The PDK used here is ASAP7 with modified .lib files: the timing, capacitance and power values were changed, while the .lef, .gds and wire RC files are unchanged. All results below are for the modified .lib, and differ from what the original PDK gives.

===== src/rtl/if_prefetch_queue_if.sv =====
// Fetch-side bus bundle for if_prefetch_queue: redirect input, imem port and decode-facing queue head.
// master = fetch unit, slave = surrounding pipeline/memory.
interface if_prefetch_queue_if;
    logic        redirect_valid;
    logic [31:0] redirect_pc;
    logic        imem_req;
    logic [31:0] imem_addr;
    logic [31:0] imem_data;
    logic        out_valid;
    logic [31:0] out_instr;
    logic [31:0] out_pc;
    logic        out_ready;

    modport master (
        input  redirect_valid, redirect_pc, imem_data, out_ready,
        output imem_req, imem_addr, out_valid, out_instr, out_pc
    );

    modport slave (
        output redirect_valid, redirect_pc, imem_data, out_ready,
        input  imem_req, imem_addr, out_valid, out_instr, out_pc
    );
endinterface


===== src/rtl/if_prefetch_queue.sv =====
// Instruction prefetch front end: owns fetch PC, issues imem reads, queues {instr, pc} ahead of IF/ID.
// Optional feature macro PREFETCH_STATS_EN adds stat_fetched / stat_flushed counters.
module if_prefetch_queue #(
    parameter int unsigned DEPTH    = 4,
    parameter logic [31:0] RESET_PC = 32'h0000_0000
) (
    input  logic                 clk,
    input  logic                 rst,
    if_prefetch_queue_if.master  fetchBus
`ifdef PREFETCH_STATS_EN
    ,
    output logic [31:0]          stat_fetched,
    output logic [15:0]          stat_flushed
`endif
);

    localparam int unsigned PTR_W = (DEPTH > 1) ? $clog2(DEPTH) : 1;
    localparam int unsigned CNT_W = PTR_W + 1;
    localparam int unsigned OCC_W = CNT_W + 1;

    logic [31:0]       qInstr [DEPTH];
    logic [31:0]       qPc    [DEPTH];

    logic [31:0]       fetchPc, fetchPcNext;
    logic [31:0]       inflightPc, inflightPcNext;
    logic              inflight, inflightNext;
    logic [PTR_W-1:0]  headPtr, headNext;
    logic [PTR_W-1:0]  tailPtr, tailNext;
    logic [CNT_W-1:0]  count, countNext;

    logic              outValid;
    logic              issue;
    logic              doPush;
    logic              doPop;
    logic [OCC_W-1:0]  occupancy;

    // Queued plus in-flight words bound the next issue so a return always has a slot.
    assign occupancy = OCC_W'(count) + OCC_W'(inflight);
    assign issue     = !rst && !fetchBus.redirect_valid && (occupancy < OCC_W'(DEPTH));
    assign outValid  = !rst && (count != '0);

    assign fetchBus.imem_req  = issue;
    assign fetchBus.imem_addr = fetchPc;
    assign fetchBus.out_valid = outValid;
    assign fetchBus.out_instr = outValid ? qInstr[headPtr] : 32'h0;
    assign fetchBus.out_pc    = outValid ? qPc[headPtr]    : 32'h0;

    // Next-state: redirect wins over push, pop and issue.
    always_comb begin
        fetchPcNext    = fetchPc;
        inflightNext   = inflight;
        inflightPcNext = inflightPc;
        headNext       = headPtr;
        tailNext       = tailPtr;
        countNext      = count;
        doPush         = 1'b0;
        doPop          = 1'b0;

        if (fetchBus.redirect_valid) begin
            countNext    = '0;
            headNext     = tailPtr;
            inflightNext = 1'b0;
            fetchPcNext  = fetchBus.redirect_pc & 32'hFFFF_FFFC;
        end else begin
            doPush = inflight;
            doPop  = outValid && fetchBus.out_ready;
            if (doPush) begin
                tailNext = tailPtr + PTR_W'(1);
            end
            if (doPop) begin
                headNext = headPtr + PTR_W'(1);
            end
            countNext = count + CNT_W'(doPush) - CNT_W'(doPop);
            if (issue) begin
                inflightNext   = 1'b1;
                inflightPcNext = fetchPc;
                fetchPcNext    = fetchPc + 32'd4;
            end else if (doPush) begin
                inflightNext = 1'b0;
            end
        end
    end

    always_ff @(posedge clk) begin
        if (rst) begin
            fetchPc    <= RESET_PC;
            inflight   <= 1'b0;
            inflightPc <= 32'h0;
            headPtr    <= '0;
            tailPtr    <= '0;
            count      <= '0;
        end else begin
            fetchPc    <= fetchPcNext;
            inflight   <= inflightNext;
            inflightPc <= inflightPcNext;
            headPtr    <= headNext;
            tailPtr    <= tailNext;
            count      <= countNext;
        end
    end

    // Queue storage needs no reset: entries are only visible through count.
    always_ff @(posedge clk) begin
        if (doPush) begin
            qInstr[tailPtr] <= fetchBus.imem_data;
            qPc[tailPtr]    <= inflightPc;
        end
    end

`ifdef PREFETCH_STATS_EN
    always_ff @(posedge clk) begin
        if (rst) begin
            stat_fetched <= 32'h0;
            stat_flushed <= 16'h0;
        end else begin
            if (doPop) begin
                stat_fetched <= stat_fetched + 32'd1;
            end
            if (fetchBus.redirect_valid && ((count != '0) || inflight)) begin
                stat_flushed <= stat_flushed + 16'd1;
            end
        end
    end
`endif

endmodule

===== src/flat_wrapper.sv =====
// flat-port wrapper written by rule: the top's interface ports become plain ports
module if_prefetch_queue_flat 
#(
    parameter int unsigned DEPTH    = 4,
    parameter logic [31:0] RESET_PC = 32'h0000_0000
)
  (clk, rst, fetchBus_redirect_valid, fetchBus_redirect_pc, fetchBus_imem_data, fetchBus_out_ready, fetchBus_imem_req, fetchBus_imem_addr, fetchBus_out_valid, fetchBus_out_instr, fetchBus_out_pc);
  if_prefetch_queue_if fetchBus_i ();
  input  logic clk;
  input  logic rst;
  input wire logic [$bits(fetchBus_i.redirect_valid)-1:0] fetchBus_redirect_valid;
  input wire logic [$bits(fetchBus_i.redirect_pc)-1:0] fetchBus_redirect_pc;
  input wire logic [$bits(fetchBus_i.imem_data)-1:0] fetchBus_imem_data;
  input wire logic [$bits(fetchBus_i.out_ready)-1:0] fetchBus_out_ready;
  output wire logic [$bits(fetchBus_i.imem_req)-1:0] fetchBus_imem_req;
  output wire logic [$bits(fetchBus_i.imem_addr)-1:0] fetchBus_imem_addr;
  output wire logic [$bits(fetchBus_i.out_valid)-1:0] fetchBus_out_valid;
  output wire logic [$bits(fetchBus_i.out_instr)-1:0] fetchBus_out_instr;
  output wire logic [$bits(fetchBus_i.out_pc)-1:0] fetchBus_out_pc;
  assign fetchBus_i.redirect_valid = fetchBus_redirect_valid;
  assign fetchBus_i.redirect_pc = fetchBus_redirect_pc;
  assign fetchBus_i.imem_data = fetchBus_imem_data;
  assign fetchBus_i.out_ready = fetchBus_out_ready;
  assign fetchBus_imem_req = fetchBus_i.imem_req;
  assign fetchBus_imem_addr = fetchBus_i.imem_addr;
  assign fetchBus_out_valid = fetchBus_i.out_valid;
  assign fetchBus_out_instr = fetchBus_i.out_instr;
  assign fetchBus_out_pc = fetchBus_i.out_pc;
  if_prefetch_queue #(.DEPTH(DEPTH), .RESET_PC(RESET_PC)) u_core (.clk(clk), .rst(rst), .fetchBus(fetchBus_i));
endmodule

===== config.mk =====
export PLATFORM = asap7
export DESIGN_NAME = if_prefetch_queue_flat
export DESIGN_NICKNAME = d
export VERILOG_FILES = /design/src/rtl/if_prefetch_queue_if.sv /design/src/rtl/if_prefetch_queue.sv /design/src/flat_wrapper.sv
export SDC_FILE = /design/constraint.sdc
export NUM_CORES = 1
export LEC_CHECK = 0
export ABC_AREA = 1
export BUFFER_PORTS_ARGS = -buffer_cell BUFx4_ASAP7_75t_R
export CORE_MARGIN = 3
export CORE_UTILIZATION = 50
export CORNER = TC
export DETAILED_ROUTE_END_ITERATION = 7
export HOLD_SLACK_MARGIN = 5.0
export PLACE_DENSITY_LB_ADDON = 0.05
export SLEW_MARGIN = 20
export SYNTH_ARGS = -nofsm -noshare
export SYNTH_HDL_FRONTEND = slang
export SYNTH_SLANG_ARGS = --single-unit
export TC_NLDM_LIB_FILES = /design/modified/asap7sc7p5t_AO_RVT_TT_nldm_211120.lib /design/modified/asap7sc7p5t_INVBUF_RVT_TT_nldm_220122.lib /design/modified/asap7sc7p5t_OA_RVT_TT_nldm_211120.lib /design/modified/asap7sc7p5t_SIMPLE_RVT_TT_nldm_211120.lib /design/modified/asap7sc7p5t_SEQ_RVT_TT_nldm_220123.lib

===== constraint.sdc =====
# times in ps, capacitances in fF
create_clock -name clk -period 340 [get_ports clk]
set_clock_uncertainty 5 [all_clocks]
set_input_delay 34 -clock clk [delete_from_list [all_inputs] [get_ports clk]]
set_output_delay 34 -clock clk [all_outputs]
set_load 1 [all_outputs]

===== asap7_excerpts/config.mk =====
# From asap7/config.mk (excerpt)
# The design's config.mk overrides what is set with ?=.
export DONT_USE_CELLS          = *x1p*_ASAP7* *xp*_ASAP7*
export DONT_USE_CELLS          += SDF* ICG*
export IO_PLACER_H             ?= M4
export IO_PLACER_V             ?= M5
export PLACE_DENSITY ?= 0.60
export MIN_ROUTING_LAYER       ?= M2
export MIN_CLK_ROUTING_LAYER   ?= M4
export MAX_ROUTING_LAYER       ?= M7

===== asap7_excerpts/tech.lef =====
# From asap7/lef/asap7_tech_1x_201209.lef (excerpt)
LAYER M1
  TYPE ROUTING ;
  DIRECTION VERTICAL ;
  PITCH 0.036 ;
  WIDTH 0.018 ;
END M1
LAYER M2
  TYPE ROUTING ;
  DIRECTION HORIZONTAL ;
  WIDTH 0.018 ;
  PITCH 0.045 0.036 ;
END M2
LAYER M3
  TYPE ROUTING ;
  DIRECTION VERTICAL ;
  PITCH 0.036 ;
  WIDTH 0.018 ;
END M3
LAYER M4
  TYPE ROUTING ;
  DIRECTION HORIZONTAL ;
  PITCH 0.048 ;
  WIDTH 0.024 ;
END M4
LAYER M5
  TYPE ROUTING ;
  DIRECTION VERTICAL ;
  PITCH 0.048 ;
  WIDTH 0.024 ;
END M5
LAYER M6
  TYPE ROUTING ;
  DIRECTION HORIZONTAL ;
  PITCH 0.064 ;
  WIDTH 0.032 ;
END M6
LAYER M7
  TYPE ROUTING ;
  DIRECTION VERTICAL ;
  PITCH 0.064 ;
  WIDTH 0.032 ;
  TYPE ROUTING ;
  DIRECTION VERTICAL ;
END M7
# From asap7/lef/asap7sc7p5t_28_R_1x_220121a.lef (excerpt)
SITE asap7sc7p5t
  CLASS CORE ;
  SIZE 0.054 BY 0.270 ;
END asap7sc7p5t

===== asap7_excerpts/setRC.tcl =====
# From asap7/setRC.tcl (excerpt)
# kohm/um and fF/um, for estimates until the routed wires are extracted.
set_layer_rc -layer M2 -resistance 4.62311E-02 -capacitance 1.84542E-01
set_layer_rc -layer M3 -resistance 3.63251E-02 -capacitance 1.53955E-01
set_layer_rc -layer M4 -resistance 2.03083E-02 -capacitance 1.89434E-01
set_layer_rc -layer M5 -resistance 1.93005E-02 -capacitance 1.71593E-01
set_layer_rc -layer M6 -resistance 1.18619E-02 -capacitance 1.76146E-01
set_layer_rc -layer M7 -resistance 1.25311E-02 -capacitance 1.47030E-01
set_wire_rc -signal -resistance 3.23151E-02 -capacitance 1.73323E-01
set_wire_rc -clock -resistance 5.13971E-02 -capacitance 1.44549E-01

===== asap7_excerpts/modified/cells.lib =====
/* modified .lib: these are not the original PDK's values */
/* Excerpt of the modified library that the flow read. It holds, for a selection of cell families,
   the type with the most total area after synthesis. Some cells of the worst setup path after
   synthesis are included. Delay tables are given for some arcs of that path, cut to the rows and
   columns near its slews and loads. Further tables are examples, with their first few index points
   only. All files have the units and conditions of the first. Everything else is left out. */
/* /design/modified/asap7sc7p5t_AO_RVT_TT_nldm_211120.lib (modified) */
library (asap7sc7p5t_AO_RVT_TT_nldm_211120) {
  delay_model : table_lookup;
  capacitive_load_unit (1,ff);
  leakage_power_unit : "1pW";
  time_unit : "1ps";
  voltage_unit : "1V";
  input_threshold_pct_fall : 50;
  input_threshold_pct_rise : 50;
  nom_voltage : 0.7;
  output_threshold_pct_fall : 50;
  output_threshold_pct_rise : 50;
  slew_lower_threshold_pct_fall : 10;
  slew_lower_threshold_pct_rise : 10;
  slew_upper_threshold_pct_fall : 90;
  slew_upper_threshold_pct_rise : 90;
  lu_table_template (delay_template_7x7_x1) {
    variable_1 : input_net_transition;
    variable_2 : total_output_net_capacitance;
  }
  power_lut_template (power_template_7x7_x1) {
    variable_1 : input_transition_time;
    variable_2 : total_output_net_capacitance;
  }
  cell (AO21x1_ASAP7_75t_R) {
    area : 0.08748;
    leakage_power () {
      value : 63.0932;
    }
    pin (Y) {
      direction : output;
      function : "(A1 * A2) + (B)";
      max_capacitance : 46.08;
      timing () {
        related_pin : "A2";
        timing_sense : positive_unate;
        timing_type : combinational;
        cell_rise (delay_template_7x7_x1) {
          index_1 ("20, 40, 80");
          index_2 ("0.72, 1.44");
          values ( \
            "19.313, 22.3002", \
            "22.963, 26.029", \
            "28.0168, 31.1272" \
          );
        }
      }
      internal_power () {
        related_pin : "B";
        when : "(!A1 * !A2)";
        rise_power (power_template_7x7_x1) {
          index_1 ("5, 10, 20");
          index_2 ("0.72, 1.44, 2.88");
          values ( \
            "0.0596325, 0.0620243, 0.0639825", \
            "0.0571781, 0.0594348, 0.061465", \
            "0.0547732, 0.0566752, 0.0592372" \
          );
        }
      }
    }
    pin (A1) {
      direction : input;
      capacitance : 0.517103;
    }
    pin (A2) {
      direction : input;
      capacitance : 0.530119;
    }
    pin (B) {
      direction : input;
      capacitance : 0.530785;
    }
  }
  cell (AOI21x1_ASAP7_75t_R) {
    area : 0.11664;
    pin (Y) {
      direction : output;
      function : "(!A1 * !B) + (!A2 * !B)";
      max_capacitance : 23.04;
      timing () {
        related_pin : "A2";
        timing_sense : negative_unate;
        timing_type : combinational;
        cell_fall (delay_template_7x7_x1) {
          index_1 ("5, 10, 20");
          index_2 ("0.36, 0.72, 1.44, 2.88");
          values ( \
            "6.13042, 7.10801, 9.01968, 12.7845", \
            "7.19472, 8.21234, 10.1367, 13.911", \
            "8.81188, 9.97806, 12.1589, 16.1077" \
          );
        }
      }
    }
    pin (A1) {
      direction : input;
      capacitance : 1.03464;
    }
    pin (A2) {
      direction : input;
      capacitance : 0.895859;
    }
    pin (B) {
      direction : input;
      capacitance : 1.05496;
    }
  }
}
/* /design/modified/asap7sc7p5t_INVBUF_RVT_TT_nldm_220122.lib (modified) */
library (asap7sc7p5t_INVBUF_RVT_TT_nldm_211120) {
  lu_table_template (delay_template_7x7_x1) {
    variable_1 : input_net_transition;
    variable_2 : total_output_net_capacitance;
  }
  cell (BUFx2_ASAP7_75t_R) {
    area : 0.0729;
    leakage_power () {
      value : 58.6632;
    }
    pin (Y) {
      direction : output;
      function : "A";
      max_capacitance : 92.16;
      timing () {
        related_pin : "A";
        timing_sense : positive_unate;
        timing_type : combinational;
        cell_rise (delay_template_7x7_x1) {
          index_1 ("20, 40");
          index_2 ("2.88, 5.76, 11.52");
          values ( \
            "41.8446, 51.7176, 70.5854", \
            "50.9056, 60.8816, 79.8301" \
          );
        }
      }
    }
    pin (A) {
      direction : input;
      capacitance : 0.523593;
    }
  }
  cell (BUFx3_ASAP7_75t_R) {
    area : 0.08748;
    pin (Y) {
      direction : output;
      function : "A";
      max_capacitance : 92.16;
      timing () {
        related_pin : "A";
        timing_sense : positive_unate;
        timing_type : combinational;
        cell_rise (delay_template_7x7_x1) {
          index_1 ("40, 80");
          index_2 ("1.44, 2.88, 5.76");
          values ( \
            "42.0284, 46.0332, 53.0204", \
            "53.6006, 57.8233, 64.8753" \
          );
        }
      }
    }
    pin (A) {
      direction : input;
      capacitance : 0.616998;
    }
  }
  cell (INVx1_ASAP7_75t_R) {
    area : 0.04374;
    leakage_power () {
      value : 38.8807;
    }
    pin (Y) {
      direction : output;
      function : "!A";
      max_capacitance : 46.08;
      timing () {
        related_pin : "A";
        timing_sense : negative_unate;
        timing_type : combinational;
        cell_rise (delay_template_7x7_x1) {
          index_1 ("20, 40, 80");
          index_2 ("2.88, 5.76, 11.52");
          values ( \
            "30.9003, 47.388, 80.361", \
            "41.2247, 58.3444, 91.269", \
            "56.5614, 79.3066, 113.812" \
          );
        }
      }
    }
    pin (A) {
      direction : input;
      capacitance : 0.743914;
    }
  }
}
/* /design/modified/asap7sc7p5t_OA_RVT_TT_nldm_211120.lib (modified) */
library (asap7sc7p5t_OA_RVT_TT_nldm_211120) {
  lu_table_template (delay_template_7x7_x1) {
    variable_1 : input_net_transition;
    variable_2 : total_output_net_capacitance;
  }
  cell (OA21x2_ASAP7_75t_R) {
    area : 0.10206;
    leakage_power () {
      value : 76.4635;
    }
    pin (Y) {
      direction : output;
      function : "(A1 * B) + (A2 * B)";
      max_capacitance : 92.16;
      timing () {
        related_pin : "A1";
        timing_sense : positive_unate;
        timing_type : combinational;
        cell_rise (delay_template_7x7_x1) {
          index_1 ("5, 10, 20");
          index_2 ("1.44, 2.88, 5.76");
          values ( \
            "20.1935, 23.7242, 29.8523", \
            "21.6495, 25.1778, 31.2983", \
            "24.8187, 28.2934, 34.4246" \
          );
        }
      }
    }
    pin (A1) {
      direction : input;
      capacitance : 0.554684;
    }
    pin (A2) {
      direction : input;
      capacitance : 0.584891;
    }
    pin (B) {
      direction : input;
      capacitance : 0.572654;
    }
  }
}
/* /design/modified/asap7sc7p5t_SIMPLE_RVT_TT_nldm_211120.lib (modified) */
library (asap7sc7p5t_SIMPLE_RVT_TT_nldm_211120) {
  lu_table_template (delay_template_7x7_x1) {
    variable_1 : input_net_transition;
    variable_2 : total_output_net_capacitance;
  }
  power_lut_template (power_template_7x7_x1) {
    variable_1 : input_transition_time;
    variable_2 : total_output_net_capacitance;
  }
  cell (AND3x1_ASAP7_75t_R) {
    area : 0.08748;
    leakage_power () {
      value : 56.4256;
    }
    pin (Y) {
      direction : output;
      function : "(A * B * C)";
      max_capacitance : 46.08;
      timing () {
        related_pin : "A";
        timing_sense : positive_unate;
        timing_type : combinational;
        cell_rise (delay_template_7x7_x1) {
          index_1 ("5, 10, 20");
          index_2 ("0.72, 1.44");
          values ( \
            "30.2264, 35.4461", \
            "32.0146, 37.2996", \
            "35.9698, 41.1029" \
          );
        }
      }
    }
    pin (A) {
      direction : input;
      capacitance : 0.813862;
    }
    pin (B) {
      direction : input;
      capacitance : 0.763161;
    }
    pin (C) {
      direction : input;
      capacitance : 0.76216;
    }
  }
  cell (FAx1_ASAP7_75t_R) {
    area : 0.20412;
    leakage_power () {
      value : 123.07;
    }
    pin (CON) {
      direction : output;
      function : "(!A * !B) + (!A * !CI) + (!B * !CI)";
      max_capacitance : 46.08;
      timing () {
        related_pin : "A";
        timing_sense : negative_unate;
        timing_type : combinational;
        cell_rise (delay_template_7x7_x1) {
          index_1 ("5, 10");
          index_2 ("0.72, 1.44, 2.88");
          values ( \
            "18.8464, 24.3749, 35.3715", \
            "20.4163, 25.9976, 36.9807" \
          );
        }
      }
    }
    pin (SN) {
      direction : output;
      function : "(A * B * !CI) + (A * !B * CI) + (!A * B * CI) + (!A * !B * !CI)";
      max_capacitance : 46.08;
    }
    pin (A) {
      direction : input;
      capacitance : 2.55774;
    }
    pin (B) {
      direction : input;
      capacitance : 2.79539;
    }
    pin (CI) {
      direction : input;
      capacitance : 2.09224;
    }
  }
  cell (NAND2x1_ASAP7_75t_R) {
    area : 0.08748;
    leakage_power () {
      value : 48.3548;
    }
    pin (Y) {
      direction : output;
      function : "(!A) + (!B)";
      max_capacitance : 46.08;
      timing () {
        related_pin : "A";
        timing_sense : negative_unate;
        timing_type : combinational;
        cell_rise (delay_template_7x7_x1) {
          index_1 ("5, 10, 20");
          index_2 ("0.72, 1.44, 2.88");
          values ( \
            "9.02808, 11.6069, 16.6368", \
            "10.5205, 13.184, 18.1971", \
            "13.7031, 16.3164, 21.3916" \
          );
        }
      }
    }
    pin (A) {
      direction : input;
      capacitance : 1.16842;
    }
    pin (B) {
      direction : input;
      capacitance : 1.16859;
    }
  }
  cell (NOR2x1_ASAP7_75t_R) {
    area : 0.08748;
    leakage_power () {
      value : 40.2108;
    }
    pin (Y) {
      direction : output;
      function : "(!A * !B)";
      max_capacitance : 46.08;
      timing () {
        related_pin : "A";
        timing_sense : negative_unate;
        timing_type : combinational;
        cell_rise (delay_template_7x7_x1) {
          index_1 ("5, 10, 20");
          index_2 ("0.72, 1.44, 2.88");
          values ( \
            "8.45149, 11.0064, 16.0395", \
            "9.82071, 12.3957, 17.455", \
            "11.9946, 14.86, 19.9464" \
          );
        }
      }
      internal_power () {
        related_pin : "B";
        rise_power (power_template_7x7_x1) {
          index_1 ("5, 10");
          index_2 ("0.72, 1.44, 2.88");
          values ( \
            "0.187026, 0.190692, 0.193326", \
            "0.181097, 0.186737, 0.188302" \
          );
        }
      }
    }
    pin (A) {
      direction : input;
      capacitance : 0.911238;
    }
    pin (B) {
      direction : input;
      capacitance : 0.925634;
    }
  }
  cell (OR3x1_ASAP7_75t_R) {
    area : 0.08748;
    leakage_power () {
      value : 89.8957;
    }
    pin (Y) {
      direction : output;
      function : "(A) + (B) + (C)";
      max_capacitance : 46.08;
      timing () {
        related_pin : "A";
        timing_sense : positive_unate;
        timing_type : combinational;
        cell_rise (delay_template_7x7_x1) {
          index_1 ("5, 10, 20");
          index_2 ("0.72, 1.44, 2.88");
          values ( \
            "22.2188, 27.3295, 37.0418", \
            "25.0173, 30.1183, 39.8459", \
            "29.8185, 34.9319, 44.6702" \
          );
        }
      }
    }
    pin (A) {
      direction : input;
      capacitance : 0.751216;
    }
    pin (B) {
      direction : input;
      capacitance : 0.702389;
    }
    pin (C) {
      direction : input;
      capacitance : 0.702752;
    }
  }
  cell (TIELOx1_ASAP7_75t_R) {
    area : 0.04374;
    leakage_power () {
      value : 0.711904;
    }
    pin (L) {
      direction : output;
      function : "0";
    }
  }
  cell (XOR2x2_ASAP7_75t_R) {
    area : 0.16038;
    leakage_power () {
      value : 117.255;
    }
    pin (Y) {
      direction : output;
      function : "(A * !B) + (!A * B)";
      max_capacitance : 92.16;
      timing () {
        related_pin : "A";
        timing_sense : positive_unate;
        timing_type : combinational;
        when : "!B";
        cell_rise (delay_template_7x7_x1) {
          index_1 ("5, 10");
          index_2 ("1.44, 2.88, 5.76");
          values ( \
            "26.205, 30.6492, 38.2659", \
            "27.5773, 32.0185, 39.635" \
          );
        }
      }
    }
    pin (A) {
      direction : input;
      capacitance : 1.18788;
    }
    pin (B) {
      direction : input;
      capacitance : 1.25392;
    }
  }
}
/* /design/modified/asap7sc7p5t_SEQ_RVT_TT_nldm_220123.lib (modified) */
library (asap7sc7p5t_SEQ_RVT_TT_nldm_220123) {
  lu_table_template (delay_template_7x7) {
    variable_1 : input_net_transition;
    variable_2 : total_output_net_capacitance;
  }
  power_lut_template (passive_power_template_7x1) {
    variable_1 : input_transition_time;
  }
  cell (DFFHQNx1_ASAP7_75t_R) {
    area : 0.2916;
    leakage_power () {
      value : 96.4895;
    }
    pin (QN) {
      direction : output;
      function : "IQN";
      max_capacitance : 46.08;
      timing () {
        related_pin : "CLK";
        timing_sense : non_unate;
        timing_type : rising_edge;
        cell_fall (delay_template_7x7) {
          index_1 ("5, 10, 20");
          index_2 ("0.72, 1.44");
          values ( \
            "46.3044, 51.6417", \
            "48.078, 53.4138", \
            "51.4148, 56.7522" \
          );
        }
      }
    }
    pin (CLK) {
      direction : input;
      capacitance : 0.465241;
      internal_power () {
        when : "(!D * !QN)";
        fall_power (passive_power_template_7x1) {
          index_1 ("5, 10");
          values ( \
            "0.384471, 0.382171" \
          );
        }
      }
    }
    pin (D) {
      direction : input;
      capacitance : 0.547646;
    }
    ff (IQN,IQNN) {
      clocked_on : "CLK";
      next_state : "!D";
    }
  }
}

The following results are with the modified .lib, not the original.
After elaboration in Yosys (flattened, before gate mapping) --
Memories as Yosys holds them, arrays and structs flattened. A register that Yosys moved wholly into a read port is not among the register bits. Index checks and enable logic that the tools add are counted.
Word-level totals: bits in registers 72, bits in writable memories 256, input port bits 68, output and inout port bits 98, word-level logic and storage cells 43, memories 2
Cells by class: add/subtract/negate cells 6, $lt $le $gt $ge 1, muxes and demuxes 14, bitwise operators 1, reductions and logical operators 12
Memories:
- u_core.qInstr | depth 4, bits a word 32, read ports 1, clocked after memory_dff 1, wr ports 1, RTL line if_prefetch_queue.sv:21 | logic [31:0] qInstr [DEPTH];
- u_core.qPc | depth 4, bits a word 32, read ports 1, clocked after memory_dff 1, wr ports 1, RTL line if_prefetch_queue.sv:22 | logic [31:0] qPc [DEPTH];
Operators by type and width (count):
- two-way mux 32 bit | 4
- adder 32 x 3 -> 32 bit (second input constant) | 1
- two-way mux 2 bit | 6
- adder 2 x 1 -> 2 bit (second input constant) | 2
- adder 3 x 1 -> 4 bit | 1
- logical AND 1 bit | 4
- < comparator 4 x 3 -> 1 bit (second input constant) | 1
- two-way mux 1 bit | 4
- AND reduction 2 bit | 2
- nonzero test 2 bit | 2
- adder 3 x 1 -> 3 bit | 1
- nonzero test 3 bit | 1
- subtractor 3 x 1 -> 3 bit | 1
- zero test 1 bit | 2
- OR reduction 2 bit | 1
- inverter 1 bit | 1

Longest topological paths before layout --
word-level depth 7, gate-level depth with buffers 10, depth with buffers taken out 9

Worst setup path before layout --
OpenSTA, ideal clock, no wires.
path type reg-to-output, start register (tool-made name), end output fetchBus_out_instr[0], data arrival time 270.0 ps, required time 301.0 ps, setup slack 31.0 ps, cell stages (with the launch flop) 7, path buffers 3, path through DFFHQNx1 BUFx3 INVx1 BUFx3 BUFx2 AO21x1 AOI21x1
RTL lines:
- end: declaration | RTL line flat_wrapper.sv:18 | output wire logic [$bits(fetchBus_i.out_instr)-1:0] fetchBus_out_instr;

Use of the excerpt's cells after synthesis --
Instances and area:
- DFFHQNx1 | count 318, total area 92.729 um2
- AO21x1 | count 509, total area 44.527 um2
- NOR2x1 | count 303, total area 26.506 um2
- AOI21x1 | count 96, total area 11.197 um2
- BUFx2 | count 91, total area 6.634 um2
- OA21x2 | count 63, total area 6.430 um2
- INVx1 | count 88, total area 3.849 um2
- NAND2x1 | count 40, total area 3.499 um2
- BUFx3 | count 30, total area 2.624 um2
- XOR2x2 | count 7, total area 1.123 um2
- AND3x1 | count 7, total area 0.612 um2
- FAx1 | count 1, total area 0.204 um2
- OR3x1 | count 1, total area 0.087 um2
- TIELOx1 | count 1, total area 0.044 um2
- types not in the excerpt (15) | count 77, total area 10.264 um2
- total | count 1632, total area 210.331 um2

Slew, load and delay along the worst setup path after synthesis --
OpenSTA, ideal clock, no wires.
Launch: path type reg-to-output, clock arrival at the launching flip-flop 0.0 ps
Arcs:
- DFFHQNx1 | timing arc CLK -> QN, transitions rise -> fall, slew at the input 0.0 ps, load capacitance 0.62 fF, arc delay 43.8 ps, arrival at the output 43.8 ps
- BUFx3 | timing arc A -> Y, transitions fall -> fall, slew at the input 18.2 ps, load capacitance 4.41 fF, arc delay 41.9 ps, arrival at the output 85.7 ps
- INVx1 | timing arc A -> Y, transitions fall -> rise, slew at the input 24.0 ps, load capacitance 3.76 fF, arc delay 38.0 ps, arrival at the output 123.7 ps
- BUFx3 | timing arc A -> Y, transitions rise -> rise, slew at the input 54.4 ps, load capacitance 5.26 fF, arc delay 56.1 ps, arrival at the output 179.8 ps
- BUFx2 | timing arc A -> Y, transitions rise -> rise, slew at the input 34.0 ps, load capacitance 5.30 fF, arc delay 56.5 ps, arrival at the output 236.3 ps
- AO21x1 | timing arc A2 -> Y, transitions rise -> rise, slew at the input 44.9 ps, load capacitance 0.90 fF, arc delay 24.3 ps, arrival at the output 260.7 ps
- AOI21x1 | timing arc A2 -> Y, transitions rise -> fall, slew at the input 12.2 ps, load capacitance 1.00 fF, arc delay 9.4 ps, arrival at the output 270.0 ps
End of the path: data arrival time 270.0 ps, required time 301.0 ps, setup slack 31.0 ps

The following results are with the modified .lib, not the original.
==> run metrics <==
dominant cells by area after synthesis=DFFHQNx1 (44%), AO21x1 (21%), NOR2x1 (13%), AOI21x1 (5.3%), BUFx2 (3.2%); Clock transition at path regs=25 ps; area leader, netlist=DFFHQNx1; outcome=finished with violations; Clk Latency, worst-skew pair=175 ps; Final Cycle Share=1.43; DRT iter0 DRCs=216; DRT Wirelength=4990 microns; library cells used by synthesis=29; crit end category=primary output; Antenna Violating Nets Remaining=0; most used cell, CP=AO21x1; Hold Crit Class=primary input to flip-flop; Layout area overhead=29.8%; count leader, synth=AO21x1; number of global-route vias before repair=14565; All-Layer GR Usage=0.0815; dpl cells=1857; Post-route DRC=0; Post-Syn Area=210 sq um; Critical Path Start Type=flip-flop; register area share after synthesis=0.441; register bit total from synthesis=318; wire length per cell=2.18 microns; Worst Setup Path Type=flip-flop to primary output; die height=26.5 microns; Primary FF master, synth=DFFHQNx1; critical path peak fanout=44; Final Max Slew Viols=0; f_max=2.06 GHz; Commonest cells post-synth=AO21x1 (509), DFFHQNx1 (318), NOR2x1 (303), AOI21x1 (96), BUFx2 (91); M3 WL post-DR=2260 microns; Max Used Layer=M5; first-pass GRT wire length=7530 microns; crit path DAT=447 ps; failing checks=negative setup slack; relative slew slack=0.470; Max-Cap Viols=0; Cells after Synth=1632; setup violators final=73; crit-path cells=BUFx12f -> AO21x1 -> AO21x1 -> AOI21x1 -> BUFx6f; effective utilization at floorplan=0.508; yosys warns=1; Slew @ Worst Pin=170 ps; Num CTS Buffers=40; Final Non-Filler Cells=2291; Ports=166; DIE AREA=703 sq um; port bufs=159; Cell Pwr Density=8300 nW/um^2; core footprint=414 sq um; asr flop ratio synth=0; Critical Path Max Stage Delay=98 ps; worst setup margin=-146 ps; global route overflow=0; Worst Path Required=301 ps; routed wl M4=551 microns; DRT M2 WL=2020 microns; post-synth top area share=0.441; Final min period=486 ps; xor-xnor portion of the synthesized cell area=0.00534; TritonRoute pass-1 iters=4; CTS root buf=BUFx4; worst ir drop on vdd=3.63 mV; TritonCTS clock tree=built; die width=26.5 microns; Slowest-stage cell, CP=DFFHQNx3; H-tree levels=2; adder-cell area share of the yosys netlist=0.000970; gpl congestion=0.536; Simple-Gate Fraction of Synth Area=0.161; unrepaired setup endpoints after global routing=true; fin util=0.659; largest family of logic cells by synthesized area=compound AO/OA/AOI/OAI gates; largest net degree at the start of global routing=89; Vias per Instance=6.88; clock buffer depth=3; complex-gate fraction of the synthesized area=0.324; ratio of cells with drive above 1 in the final layout=0.354; leak pwr=0.125 uW; antenna cells=0; Avg Inst Size Synth=0.129 sq um; NumNets Final=2184; # rows=75; Clock Sinks=318; Hold Violations, Final=0; setup TNS=-8757 ps; dpl hpwl=2920 microns; via count=15759
[through the flow]
stage | hold slack (ps) | worst slack, ps | total power [uW] | instance area [sq um]
after floorplan | 33.4 | 31.0 | 1350 | 210
after global placement | 53.3 | 12.6 | 1420 | 227
after detailed placement | 53.4 | 10.6 | 1430 | 227
after CTS | 5.02 | -159 | 2260 | 268
after global routing | 5.03 | -168 | 2350 | 273
final | 16.6 | -146 | 2270 | 273
[worst max-delay path, delay by kind of cell (launching register included)]
family	cells	cell delay, ps
AO/OA/AOI/OAI	3	67
buffers and inverters	2	92
flip-flops	1	98
[power by group]
part,internal [uW],switching [uW],leakage (uW)
Sequential,893,90.7,0.0297
Combinational,270,243,0.0904
Clock,382,387,0.00501
[per-layer routing]
| layer | track usage | vias to the layer above |
|---|---|---|
| M7 | 0 | - |
| M1 | - | 6431 |
| M3 | 0.155 | 753 |
| M4 | 0.0360 | 140 |
| M6 | 0 | 0 |
| M5 | 0.0207 | 0 |
| M2 | 0.186 | 8435 |
[flip-flops by register name (all words and copies together) (netlist names), named ones only]
signal and flops:
u_core.inflight 1, u_core.qInstr 128, u_core.tailPtr 2, u_core.qPc 120, u_core.headPtr 2, u_core.count 3, u_core.inflightPc 30, u_core.fetchBus.imem_addr 30
[final timing paths]
path	endpoint	from	depth (start not counted)	slack (ps)
max	fetchBus_out_pc[21]	flip-flop	5	-146
min	u_core.tailPtr[0]	fetchBus_redirect_valid	6	17
max reg2reg	u_core.qInstr[2][22]	u_core.tailPtr[1]	5	-5
min reg2reg	u_core.inflightPc[26]	u_core.inflightPc[26]	1	53
[timing repair]
action                     in CTS  in global routing
pin swaps                      28                 11
gates resized for setup       223                 57
setup buffers                  66                 26
setup endpoints to repair      94                126
cloned                          4                  6
hold buffers                  261                  4
hold endpoints to repair      176                  7
[area by class of cell]
type | instances | area [sq um]
timing repair buffer | 565 | 58.2
inverter | 92 | 5.02
clock buffer | 65 | 8.91
tie | 4 | 0.175
multi-input combinational | 1094 | 103
clock inverter | 3 | 0.175
fill | 2091 | 141
tap | 150 | 4.37
sequential | 318 | 92.8
[placed cells by master (no fill, tap or decap), types with 6 or more instances in the layout]
cell type and n:
AOI21x1 96, BUFx6f 110, INVx2 35, AO21x1 509, INVx1 53, BUFx8 36
BUFx4f 12, NOR3x1 8, AOI22x1 8, AND3x1 7, NAND2x1 39, OA21x2 63
DFFHQNx1 316, BUFx3 96, BUFx2 281, OA211x2 6, XOR2x2 7, OAI21x1 10
NOR2x1 304, BUFx12f 20, AO22x1 18, BUFx4 70
[logic make-up (layout without fill, tap and decap cells)]
| family | Yosys count | after routing |
|---|---|---|
| XOR/XNOR | 7 | 7 |
| buffers and inverters | 220 | 725 |
| flip-flops | 318 | 318 |
| adder cells (fa/ha/maj) | 1 | 1 |
| AND/OR/NAND/NOR | 372 | 373 |
| other | 1 | 4 |
| AO/OA/AOI/OAI | 713 | 713 |
(Power assumes the default switching activity.)
